$ cat src/rtl/pipelined_cla.sv
// Pipelined carry-lookahead adder with optional lower-part-OR approximation.
//
// The BITWIDTH-bit add is split into GROUP-bit lookahead groups; every
// GROUPS_PER_STAGE groups form one pipeline stage, and the carry is registered
// between stages. Each stage carries a valid bit and stalls only when it is
// full and the stage after it is not ready, so bubbles collapse.
//
// Ports:
//   clk        clock
//   rst_n      synchronous active-low reset; clears valids and all data
//   in_valid   operands valid
//   in_ready   block accepts operands this cycle
//   a, b       unsigned operands
//   cin        carry-in (ignored in approximate mode)
//   approx_en  per-operation approximate mode (low APPROX_LSBS bits = a | b)
//   out_valid  sum valid
//   out_ready  downstream accepts sum
//   sum        BITWIDTH+1 result, MSB is carry-out; 0 whenever out_valid is 0
module pipelined_cla #(
  parameter int unsigned BITWIDTH         = 16,
  parameter int unsigned GROUP            = 4,
  parameter int unsigned GROUPS_PER_STAGE = 2,
  parameter int unsigned APPROX_LSBS      = 0
) (
  input  logic                clk,
  input  logic                rst_n,
  input  logic                in_valid,
  output logic                in_ready,
  input  logic [BITWIDTH-1:0] a,
  input  logic [BITWIDTH-1:0] b,
  input  logic                cin,
  input  logic                approx_en,
  output logic                out_valid,
  input  logic                out_ready,
  output logic [BITWIDTH:0]   sum
);

  localparam int unsigned NGROUPS = BITWIDTH / GROUP;
  localparam int unsigned STAGES  = (NGROUPS + GROUPS_PER_STAGE - 1) / GROUPS_PER_STAGE;

  if (BITWIDTH % GROUP != 0) begin : g_bad_width
    $error("BITWIDTH must be a multiple of GROUP");
  end
  if (APPROX_LSBS >= BITWIDTH) begin : g_bad_approx
    $error("APPROX_LSBS must be below BITWIDTH");
  end

  // Per-stage state
  logic [STAGES-1:0]   valid_q, valid_d;
  logic [STAGES-1:0]   approx_q, approx_d;
  logic [STAGES-1:0]   carry_q, carry_d;
  logic [BITWIDTH-1:0] a_q    [STAGES];
  logic [BITWIDTH-1:0] a_d    [STAGES];
  logic [BITWIDTH-1:0] b_q    [STAGES];
  logic [BITWIDTH-1:0] b_d    [STAGES];
  logic [BITWIDTH-1:0] psum_q [STAGES];
  logic [BITWIDTH-1:0] psum_d [STAGES];

  // Stage inputs: index 0 is the port side, index k is the output of stage k-1
  logic [STAGES-1:0]   st_v, st_x, st_c;
  logic [BITWIDTH-1:0] st_a [STAGES];
  logic [BITWIDTH-1:0] st_b [STAGES];
  logic [BITWIDTH-1:0] st_s [STAGES];

  assign st_v[0] = in_valid;
  assign st_x[0] = approx_en;
  assign st_c[0] = cin;
  assign st_a[0] = a;
  assign st_b[0] = b;
  assign st_s[0] = '0;

  for (genvar k = 1; k < STAGES; k++) begin : g_link
    assign st_v[k] = valid_q[k-1];
    assign st_x[k] = approx_q[k-1];
    assign st_c[k] = carry_q[k-1];
    assign st_a[k] = a_q[k-1];
    assign st_b[k] = b_q[k-1];
    assign st_s[k] = psum_q[k-1];
  end

  // ready[k]: stage k may load this cycle; ready[STAGES] is the downstream.
  logic [STAGES:0] ready;

  always_comb begin
    ready[STAGES] = out_ready;
    for (int k = int'(STAGES) - 1; k >= 0; k--) begin
      ready[k] = !valid_q[k] || ready[k+1];
    end
  end

  // Stage arithmetic
  logic [BITWIDTH-1:0] s;
  logic                c;
  logic [GROUP-1:0]    g, p, xb;
  logic [GROUP:0]      cc;
  logic                t, term;
  int unsigned         bit_idx;

  always_comb begin
    s       = '0;
    c       = 1'b0;
    g       = '0;
    p       = '0;
    xb      = '0;
    cc      = '0;
    t       = 1'b0;
    term    = 1'b0;
    bit_idx = 0;
    for (int unsigned k = 0; k < STAGES; k++) begin
      s = st_s[k];
      c = st_c[k];
      for (int unsigned gi = 0; gi < NGROUPS; gi++) begin
        if (gi / GROUPS_PER_STAGE == k) begin
          // Approximate bits kill propagate so cin cannot leak past them;
          // only the top approximate bit generates (a & b) into bit APPROX_LSBS.
          for (int unsigned j = 0; j < GROUP; j++) begin
            bit_idx = gi * GROUP + j;
            xb[j]   = st_x[k] && (bit_idx < APPROX_LSBS);
            if (xb[j]) begin
              g[j] = (bit_idx == APPROX_LSBS - 1) && st_a[k][bit_idx] && st_b[k][bit_idx];
              p[j] = 1'b0;
            end else begin
              g[j] = st_a[k][bit_idx] & st_b[k][bit_idx];
              p[j] = st_a[k][bit_idx] ^ st_b[k][bit_idx];
            end
          end
          // Flat lookahead: cc[j] = c*P[j-1:0] | sum over m of g[m]*P[j-1:m+1]
          cc[0] = c;
          for (int unsigned j = 1; j <= GROUP; j++) begin
            t = c;
            for (int unsigned m = 0; m < j; m++) begin
              t = t & p[m];
            end
            for (int unsigned m = 0; m < j; m++) begin
              term = g[m];
              for (int unsigned n = m + 1; n < j; n++) begin
                term = term & p[n];
              end
              t = t | term;
            end
            cc[j] = t;
          end
          for (int unsigned j = 0; j < GROUP; j++) begin
            bit_idx = gi * GROUP + j;
            if (xb[j]) begin
              s[bit_idx] = st_a[k][bit_idx] | st_b[k][bit_idx];
            end else begin
              s[bit_idx] = p[j] ^ cc[j];
            end
          end
          c = cc[GROUP];
        end
      end

      // Next state: hold on stall, clear on bubble so idle data reads as zero
      valid_d[k]  = valid_q[k];
      approx_d[k] = approx_q[k];
      carry_d[k]  = carry_q[k];
      a_d[k]      = a_q[k];
      b_d[k]      = b_q[k];
      psum_d[k]   = psum_q[k];
      if (ready[k]) begin
        valid_d[k] = st_v[k];
        if (st_v[k]) begin
          approx_d[k] = st_x[k];
          carry_d[k]  = c;
          a_d[k]      = st_a[k];
          b_d[k]      = st_b[k];
          psum_d[k]   = s;
        end else begin
          approx_d[k] = 1'b0;
          carry_d[k]  = 1'b0;
          a_d[k]      = '0;
          b_d[k]      = '0;
          psum_d[k]   = '0;
        end
      end
    end
  end

  always_ff @(posedge clk) begin
    if (!rst_n) begin
      valid_q  <= '0;
      approx_q <= '0;
      carry_q  <= '0;
      for (int unsigned k = 0; k < STAGES; k++) begin
        a_q[k]    <= '0;
        b_q[k]    <= '0;
        psum_q[k] <= '0;
      end
    end else begin
      valid_q  <= valid_d;
      approx_q <= approx_d;
      carry_q  <= carry_d;
      for (int unsigned k = 0; k < STAGES; k++) begin
        a_q[k]    <= a_d[k];
        b_q[k]    <= b_d[k];
        psum_q[k] <= psum_d[k];
      end
    end
  end

  assign in_ready  = ready[0];
  assign out_valid = valid_q[STAGES-1];
  assign sum       = {carry_q[STAGES-1], psum_q[STAGES-1]};

  // Operands and mode of the last stage have no consumer
  logic unused_last;
  assign unused_last = ^{a_q[STAGES-1], b_q[STAGES-1], approx_q[STAGES-1]};

endmodule

$ cat config.mk
export PLATFORM = asap7
export DESIGN_NAME = pipelined_cla
export DESIGN_NICKNAME = d
export VERILOG_FILES = /design/src/rtl/pipelined_cla.sv
export SDC_FILE = /design/constraint.sdc
export NUM_CORES = 1
export LEC_CHECK = 0
export BUFFER_PORTS_ARGS = -buffer_cell BUFx2_ASAP7_75t_R
export CAP_MARGIN = 5
export CORE_ASPECT_RATIO = 0.75
export CORE_UTILIZATION = 25
export CORNER = TC
export DETAILED_ROUTE_END_ITERATION = 10
export GPL_TIMING_DRIVEN = 0
export PLACE_DENSITY = 0.53
export SLEW_MARGIN = 40
export SYNTH_ARGS = -nofsm -noshare
export SYNTH_HDL_FRONTEND = slang
export SYNTH_SLANG_ARGS = --single-unit
export TNS_END_PERCENT = 30
$ cat constraint.sdc
# times in ps, capacitances in fF
create_clock -name clk -period 840 [get_ports clk]
set_clock_uncertainty 20 [all_clocks]
set_input_delay 168 -clock clk [delete_from_list [all_inputs] [get_ports clk]]
set_output_delay 168 -clock clk [all_outputs]
set_load 2 [all_outputs]
[After elaboration in Yosys (flattened, before gate mapping)]
Memories as Yosys holds them, arrays and structs flattened.
Cells that the tools add are included.
Cells by class
  add/sub/neg operators: 0
  multiply operators: 0
  div/mod/pow operators: 0
  magnitude comparators: 0
  equal/unequal tests: 1
  shifts and indexed selects: 0
  mux-type cells: 22
  bitwise operators: 134
  reduce and logical (&&, ||, !) cells: 5
Operator list (count)
  16-bit 2-to-1 mux: 17
  1-bit AND: 56
  1-bit OR: 46
  1-bit bitwise XOR: 32
  8-bit 2-to-1 mux: 1
  1-bit 2-to-1 mux: 4
  1-bit logical NOT: 2
  1-bit logical OR: 2
  2-bit AND reduction: 1
  1-bit != test (second input constant): 1
Storage, ports and cells
  bits in registers: 4
  latch bits: 0
  bits in writable memories: 96
  bits in read-only memories: 0
  input bits: 38
  output and inout port bits: 19
  word-level logic and storage cells: 169
  memories kept: 3
Memories
  a_q: depth 2, width 16, read ports 1, clocked after memory_dff 0, wr ports 2, line 52  | logic [BITWIDTH-1:0] a_q [STAGES];
  b_q: depth 2, width 16, read ports 1, clocked after memory_dff 0, wr ports 2, line 54  | logic [BITWIDTH-1:0] b_q [STAGES];
  psum_q: depth 2, width 16, read ports 2, clocked after memory_dff 0, wr ports 2, line 56  | logic [BITWIDTH-1:0] psum_q [STAGES];

[Depth between registers and ports, before layout]
Gate-level depths: netlist of run 1.
An unclocked memory read counts as a cell.
  word-level depth: 20
  gate-level depth with buffers: 14
  gate-level depth less buffers: 14

[Worst setup path after synthesis of run 1]
No wires, ideal clock.
  kind: input -> register
  start: in b[0]
  end: mem psum_q[0][7]
  data arrival time: 472.4 ps
  required time: 801.3 ps
  path slack: 328.9 ps
  cell stages on the path: 13
  buffers on the path: 0
  path through: FAx1 -> INVx1 -> FAx1 -> INVx1 -> FAx1 -> FAx1 -> INVx1 -> FAx1 -> MAJx2 -> MAJx2 -> INVx1 -> FAx1 -> AO22x2
RTL lines
  start, declared: line 30  | input logic [BITWIDTH-1:0] b,
  end, declared: line 56

==> metrics, run 1 <==
status finished clean; M3 Routed Length 223 um; vias in the first global route 1961; synth top area cells DFFHQNx1 41%, AO22x2 9.3%, FAx1 9.1%; Yosys cell types 21; reg2reg start a_q[0][8]; die area 174 um2; placed cell area 37.3 um2; share of cells above drive strength 1 0.429; ys async rst share 0; Tightest Pin Transition 64.2 ps; Cell Chain, Critical Path BUFx2 -> FAx1 -> INVx1 -> FAx1 -> INVx1 -> FAx1 -> FAx1 -> INVx1 -> FAx1 -> MAJx2 -> MAJx2 -> INVx1 -> FAx1 -> AO22x2; M4 wire length 44 um; CP max stage cell FAx1; power density cells 3200 mW/mm2; GRT Total Usage 0.0424; synthesized area 31.3 um2; count of state elements after synthesis 44; syn nets 294; First DRT Iteration DRCs 74; synthesis warning total 1; CP Capture Point psum_q[0][7]; DRT Pass-1 Iters 3; main flop type after synthesis DFFHQNx1; GPL Wtd Cong 0.519; Placement Setup Slack 286 ps; Worst-Skew Late Latency 56 ps; DRT M2 WL 279 um; CTS max path bufs 2; Tot Pwr 0.122 mW; total number of vias 2025; die height 11.7 um; Layout Utilization 0.314; uppermost routed layer M5; IO Pins 57; worst path required time 865 ps; htree depth 2; Final WS setup 357 ps; crit path kind input port to register; Num CTS Buffers 5; placed insts 366; Initial Util 0.258; CTS Hold Buffers Added 0; # Post-CTS Setup Buffers 0; DRC 0; leak pwr 33.0 nW; Mean Syn Cell Area 0.129 um2; PortBufs 54; final instance area 38.1 um2; post-CTS sizing 0; Register-to-Register Path Depth 14; final setup violating endpoints 0; core area 121 um2; worst endpoint data arrival time 508 ps; Synth area leader DFFHQNx1; Total Wirelength 583 um; reg2reg setup slack 382 ps; clock root buffer BUFx4; CP endpoint kind register; CTS tree done; crit path from b[0]; count leader, synth INVx1; number of hold violations in the final report 0; final cycle utilization of the critical path 0.575; Yosys top cell area share 0.410; RR Endpoint psum_q[0][30]; Layout Cells excl Fill 373; largest net degree at the start of global routing 13; crit path time final 483 ps; Hold Crit Class register to register; first-pass GRT wire length 943 um; detailed placement HPWL 479 um; ANT nets after route 0; max frequency 2.07 GHz; Worst setup SP type input port; Area Overhead vs Synth 21.6%; most frequent cells after synthesis 65 x INVx1, 44 x DFFHQNx1, 26 x OR3x1; clock transition at the registers of the reported paths 24 ps; CTS Sinks 44; row count 35; diode count 0; sequential fraction of the synthesis area 0.410; setup TNS 0 ps; Gate Count Post-Synth 242; hold_ws 45.6 ps; # fillers 607; slew margin rel. 0.799; Die W 14.9 um; post-DR vias/cell 5.43; RSZ-0062 raised after global routing no; Max Cap Violations 0; Congestion Overflow GR 0; nets 355; Critical Path Max Stage Delay 37 ps; Max Slew Vio Count 0; maximum VDD drop 0.773 mV; area of the multi-input gates 13.4 um2; post-DR wirelength/cell 1.56 um; most numerous cell on the critical path FAx1; CP max FO 2; register area 12.8 um2
-- worst min-delay path by stage --
stage	startpoint	to	slack, ps	cells past startpoint
after detailed placement	psum_q[0][25]	psum_q[0][25]	45	2
after CTS	psum_q[0][27]	psum_q[0][27]	46	2
after global routing	psum_q[0][25]	psum_q[0][25]	47	2
final	psum_q[0][25]	psum_q[0][25]	46	2
after global placement	psum_q[0][27]	psum_q[0][27]	46	2
after floorplan	psum_q[0][7]	psum_q[0][23]	44	2
-- state kept, by name, indices dropped and copies added, names as in the netlist --
name / count
valid_q: 2
psum_q: 24
b_q: 8
carry_q: 2
a_q: 8
-- report_power, final --
group	leakage (nW)	switching, mW	internal (mW)
Sequential	9.79	0.00163	0.0648
Clock	0.972	0.0186	0.0170
Combinational	22.2	0.00976	0.0102
-- per-layer routing --
metal	global-route usage	up-vias
M1	-	834
M2	0.106	1058
M3	0.0671	100
M4	0.0170	33
M5	0.0199	0
M6	0	0
M7	0	-
-- area by class of cell --
cell class,instances,area share
multi-input combinational,105,0.351
sequential,44,0.337
timing repair buffer,54,0.103
inverter,65,0.0747
buffer,28,0.0593
tap,70,0.0536
clock buffer,7,0.0207
-- critical path, delay by kind of cell --
kind,cells,cell delay (ps)
compound gates,1,28
fa+ha+maj,8,228
buf+inv,5,82
-- placed cells by master (no fill, tap or decap) --
cell / synthesis / final
FAx1: 14 / 14
BUFx4: 0 / 5
NOR2x2: 1 / 1
AND3x4: 1 / 1
DFFHQNx1: 44 / 44
AO21x1: 1 / 1
BUFx6f: 3 / 3
AO22x2: 20 / 20
AO32x1: 1 / 1
BUFx2: 25 / 80
OR3x1: 26 / 26
AOI21x1: 13 / 13
MAJx2: 5 / 5
BUFx10: 0 / 1
AND3x2: 1 / 1
OR2x2: 1 / 1
XNOR2x2: 4 / 4
AO22x1: 5 / 5
INVx1: 65 / 65
OA21x2: 4 / 4
OR3x2: 1 / 1
AND2x2: 3 / 3
AND3x1: 4 / 4
-- cells by family (layout without fill, tap and decap cells) --
logic type / after synthesis / after routing / synth area share
buffers and inverters: 93 / 154 / 0.163
AND/OR/NAND/NOR: 38 / 38 / 0.113
adder cells (fa/ha/maj): 19 / 19 / 0.112
flip-flops: 44 / 44 / 0.410
XOR/XNOR: 4 / 4 / 0.0205
AO/OA/AOI/OAI: 44 / 44 / 0.182
Note: power is estimated with default switching activity, not from simulation.
==> run 2: changes to the inputs <==
clock period = 480 ps   (was 840 ps; I/O delays follow)
==> run 2 against run 1 <==
Net effect: combinational power rose by 75%; setup slack lost 320 ps; clock power is 75% higher; via count barely moved; wire length is 0.17% higher; hold slack worse by 9.4 ps; sequential cell count is the same; cell area did not move; largest cell class unchanged.
==> metrics, run 2 (synthesis results as in run 1) <==
Max Cap Violations 0; ANT nets after route 0; commonest non-fill, non-tap cell in the layout BUFx2; Total Wirelength 584 um; share of cells above drive strength 1 0.429; slew margin rel. 0.799; Cell Chain, Critical Path INVx1 -> FAx1 -> INVx1 -> FAx1 -> INVx1 -> FAx1 -> INVx1 -> FAx1 -> INVx1 -> FAx1 -> FAx1 -> XNOR2x2 -> XNOR2x2 -> AO32x1; max frequency 2.24 GHz; diode count 0; CP max stage cell DFFHQNx1; CTS Sinks 44; Die W 14.9 um; Top Family by Delay on Critical Path adder cells; top register by number of flip-flops psum_q; die area 174 um2; most frequent cells in the layout 80 x BUFx2, 65 x INVx1, 44 x DFFHQNx1; maximum VDD drop 1.36 mV; DRT Pass-1 Iters 2; Worst setup SP type register; GRT Total Usage 0.0424; die height 11.7 um; Hold Crit Class input port to register; Placement Setup Slack -2.30 ps; Initial Util 0.258; worst endpoint data arrival time 479 ps; crit path kind register to register; vias in the first global route 1961; Worst-Skew Late Latency 56 ps; RSZ-0062 raised after global routing no; post-CTS sizing 0; Num CTS Buffers 5; final setup violating endpoints 0; clock transition at the registers of the reported paths 24 ps; status finished clean; DRC 0; area of the multi-input gates 13.4 um2; final cycle utilization of the critical path 0.931; htree depth 2; crit path time final 447 ps; Final WS setup 33.3 ps; CP endpoint kind register; Tightest Pin Transition 64.2 ps; DRT M2 WL 278 um; Area Overhead vs Synth 21.6%; Tot Pwr 0.213 mW; first-pass GRT wire length 943 um; # fillers 607; First DRT Iteration DRCs 76; M4 wire length 44 um; Congestion Overflow GR 0; post-DR vias/cell 5.42; total number of vias 2023; Largest regs psum_q (24), a_q (8), b_q (8); CTS max path bufs 2; Largest register FFs 24; largest net degree at the start of global routing 13; row count 35; CTS tree done; leak pwr 33.0 nW; CP bufs+invs 5; worst path required time 512 ps; power density cells 5600 mW/mm2; number of hold violations in the final report 0; PortBufs 54; core area 121 um2; detailed placement HPWL 479 um; GPL Wtd Cong 0.519; post-DR wirelength/cell 1.57 um; register area 12.8 um2; nets 355; Max Slew Vio Count 0; clock root buffer BUFx4; CP max FO 2; IO Pins 57; Critical Path Max Stage Delay 53 ps; M3 Routed Length 225 um; most numerous cell on the critical path FAx1
-- run 2: cell counts in the layout (fill, tap and decap cells not counted) --
No cell type changed its count.
-- run 2: final cells by class --
| cell class | instances | share of cell area |
|---|---|---|
| plain buffers | 28 | 0.0593 |
| clock buffers | 7 | 0.0207 |
| inverters | 65 | 0.0747 |
| multi-input cells | 105 | 0.351 |
| flip-flops and latches | 44 | 0.337 |
| well taps | 70 | 0.0536 |
| repair buffers | 54 | 0.103 |
-- run 2: metal layers --
layer	share of wire	track usage	vias to the layer above
M1	-	-	834
M2	0.48	0.106	1050
M3	0.39	0.0671	106
M4	0.075	0.0170	33
M5	0.060	0.0199	0
M6	0	0	0
M7	0	0	-
-- run 2: worst paths after layout --
kind                               startpoint  slack, ps       endpoint  depth (start not counted)
worst max-delay path                a_q[0][8]         33  psum_q[0][30]                         14
worst min-delay path                     b[8]         36      b_q[0][8]                          2
worst max register to register      a_q[0][8]         33  psum_q[0][30]                         14
worst min register to register  psum_q[0][25]         46  psum_q[0][25]                          2
-- run 2: repair_timing --
| action | CTS | global route |
|---|---|---|
| hold endpoints to repair | 0 | 0 |
| setup buffers | 0 | 0 |
| setup endpoints to repair | 0 | 1 |
| hold buffers | 0 | 0 |
-- run 2: per-stage QoR --
step / utilization / hold WS (ps) / cells / cell area [um2] / TNS, ps
CTS: 0.314 / 35.5 / 373 / 38.1 / 0
global route: 0.314 / 33.6 / 373 / 38.1 / 0
finish: 0.314 / 36.2 / 373 / 38.1 / 0
floorplan: - / 43.5 / 242 / 31.3 / 0
detailed placement: 0.307 / 45.3 / 366 / 37.3 / -2.30
global placement: 0.307 / 45.7 / 366 / 37.3 / 0
-- run 2: power breakdown --
group | switching (mW) | internal [mW]
Clock | 0.0327 | 0.0297
Sequential | 0.00284 | 0.113
Combinational | 0.0171 | 0.0178
==> run 3: changes to the inputs <==
ABC_AREA = 1   (was not set)
==> run 3 against run 2 <==
Net effect: register-to-register slack worse by 5 ps; cell area is 5.8% higher; clock power rose by 31%; global-route usage down 0.25 points; cell count increased by 6.4%; highest routed layer unchanged.
==> metrics, run 3 <==
status finished clean; synthesis warning total 1; post-DR vias/cell 5.06; slew margin rel. 0.723; # Post-CTS Setup Buffers 0; setup TNS 0 ps; reg2reg start a_q[0][8]; row count 36; worst hold start b_q[0][8]; maximum VDD drop 2.11 mV; final cycle utilization of the critical path 0.941; clock transition at the registers of the reported paths 29 ps; commonest non-fill, non-tap cell in the layout BUFx2; count of state elements after synthesis 44; Max Slew Vio Count 0; ANT nets after route 0; number of hold violations in the final report 0; CTS Sinks 44; detailed placement HPWL 465 um; CTS max path bufs 2; Worst setup SP type register; synthesized area 33.1 um2; worst endpoint data arrival time 479 ps; Yosys top cell area share 0.387; top register by number of flip-flops psum_q; count leader, synth INVx1; power density cells 5850 mW/mm2; final setup violating endpoints 0; clock root buffer BUFx4; RSZ-0062 raised after global routing no; Largest register FFs 24; die area 183 um2; M3 Routed Length 212 um; die height 12.0 um; max frequency 2.21 GHz; Synth area leader DFFHQNx1; IO Pins 57; htree depth 2; PortBufs 54; CP max FO 2; Num CTS Buffers 5; # fillers 627; syn nets 315; post-CTS sizing 0; synth top area cells DFFHQNx1 39%, OAI22x1 11%, INVx1 9.4%; diode count 0; Hold Crit Class register to register; placed cell area 39.2 um2; Final WS setup 28.3 ps; leak pwr 36.2 nW; GPL Wtd Cong 0.515; first-pass GRT wire length 923 um; vias in the first global route 2089; crit path from a_q[0][8]; Area Overhead vs Synth 21.7%; M4 wire length 33 um; Mean Syn Cell Area 0.126 um2; final instance area 40.3 um2; Congestion Overflow GR 0; Max Cap Violations 0; crit path time final 452 ps; main flop type after synthesis DFFHQNx1; core area 129 um2; Yosys cell types 24; largest net degree at the start of global routing 16; total number of vias 2007; Total Wirelength 542 um; most frequent cells in the layout 73 x BUFx2, 71 x INVx1, 44 x DFFHQNx1; GRT Total Usage 0.0399; crit path kind register to register; CP endpoint kind register; Largest regs psum_q (24), a_q (8), b_q (8); CTS Hold Buffers Added 0; worst path required time 508 ps; Layout Utilization 0.313; DRC 0; Placement Setup Slack 3.81 ps; sequential fraction of the synthesis area 0.387; most frequent cells after synthesis 71 x INVx1, 44 x DFFHQNx1, 25 x OAI22x1; First DRT Iteration DRCs 15; post-DR wirelength/cell 1.37 um; Worst-Skew Late Latency 59 ps; Gate Count Post-Synth 263; Tightest Pin Transition 88.8 ps; nets 376; Die W 15.3 um; DRT M2 WL 251 um; ys async rst share 0; share of cells above drive strength 1 0.406; DRT Pass-1 Iters 2; CTS tree done; Initial Util 0.258
## run 3: cell count changes in the layout (fill, tap and decap cells not counted), moves of 6 or more
| cell | previous run | this run |
|---|---|---|
| OAI22x1 | 0 | 25 |
| AO22x2 | 20 | 0 |
| BUFx2 | 80 | 73 |
| AOI21x1 | 13 | 5 |
| INVx1 | 65 | 71 |
| OA21x2 | 4 | 17 |
| AND2x2 | 3 | 18 |
| OR3x1 | 26 | 1 |
| NOR2x1 | 0 | 21 |
## run 3: worst paths after layout
kind,to,slack (ps),cells after the start
worst max-delay path,psum_q[0][29],28,14
worst min-delay path,b_q[0][8],30,1
worst max register to register,psum_q[0][29],28,14
worst min register to register,b_q[0][8],30,1
## run 3: stage by stage
stage,hold slack [ps],cells,power [mW]
after floorplan,29.6,263,0.150
after global placement,31.0,389,0.159
after detailed placement,31.3,389,0.160
after CTS,30.1,397,0.237
after global routing,29.7,397,0.242
final,30.2,397,0.236
## run 3: worst max-delay path: stages (launching register included)
cell and delay, ps:
DFFHQNx1 62, INVx1 18, FAx1 25, INVx1 19
FAx1 27, INVx1 20, FAx1 26, INVx1 19
FAx1 35, INVx1 22, FAx1 38, FAx1 60
INVx1 15, NOR2x1 12, OA21x2 22
## run 3: layer usage
metal	vias up	global-route usage	share of wire
M7	-	0	0
M2	1029	0.0936	0.46
M5	0	0.0234	0.083
M4	42	0.0158	0.061
M3	73	0.0658	0.39
M6	0	0	0
M1	863	-	-
## run 3: cell type report
type / instances / area (um2) / area share
Multi-Input combinational cell: 117 / 14.1 / 0.349
Sequential cell: 44 / 12.8 / 0.318
Timing Repair Buffer: 54 / 3.94 / 0.0977
Inverter: 74 / 3.34 / 0.0829
Buffer: 28 / 2.87 / 0.0713
Tap cell: 72 / 2.10 / 0.0521
Clock buffer: 6 / 0.948 / 0.0235
Clock inverter: 2 / 0.190 / 0.00470
## run 3: report_power, final
part           switching [mW]  internal [mW]  leakage, nW
Combinational          0.0199         0.0171         24.9
Sequential            0.00401          0.113         9.79
Clock                  0.0395         0.0420         1.54
## run 3: cell families after synthesis
family | Yosys count | synth area share
compound gates | 53 | 0.199
buf+inv | 102 | 0.188
xor+xnor | 1 | 0.00484
fa+ha+maj | 15 | 0.0902
flops | 44 | 0.387
simple gates | 48 | 0.131
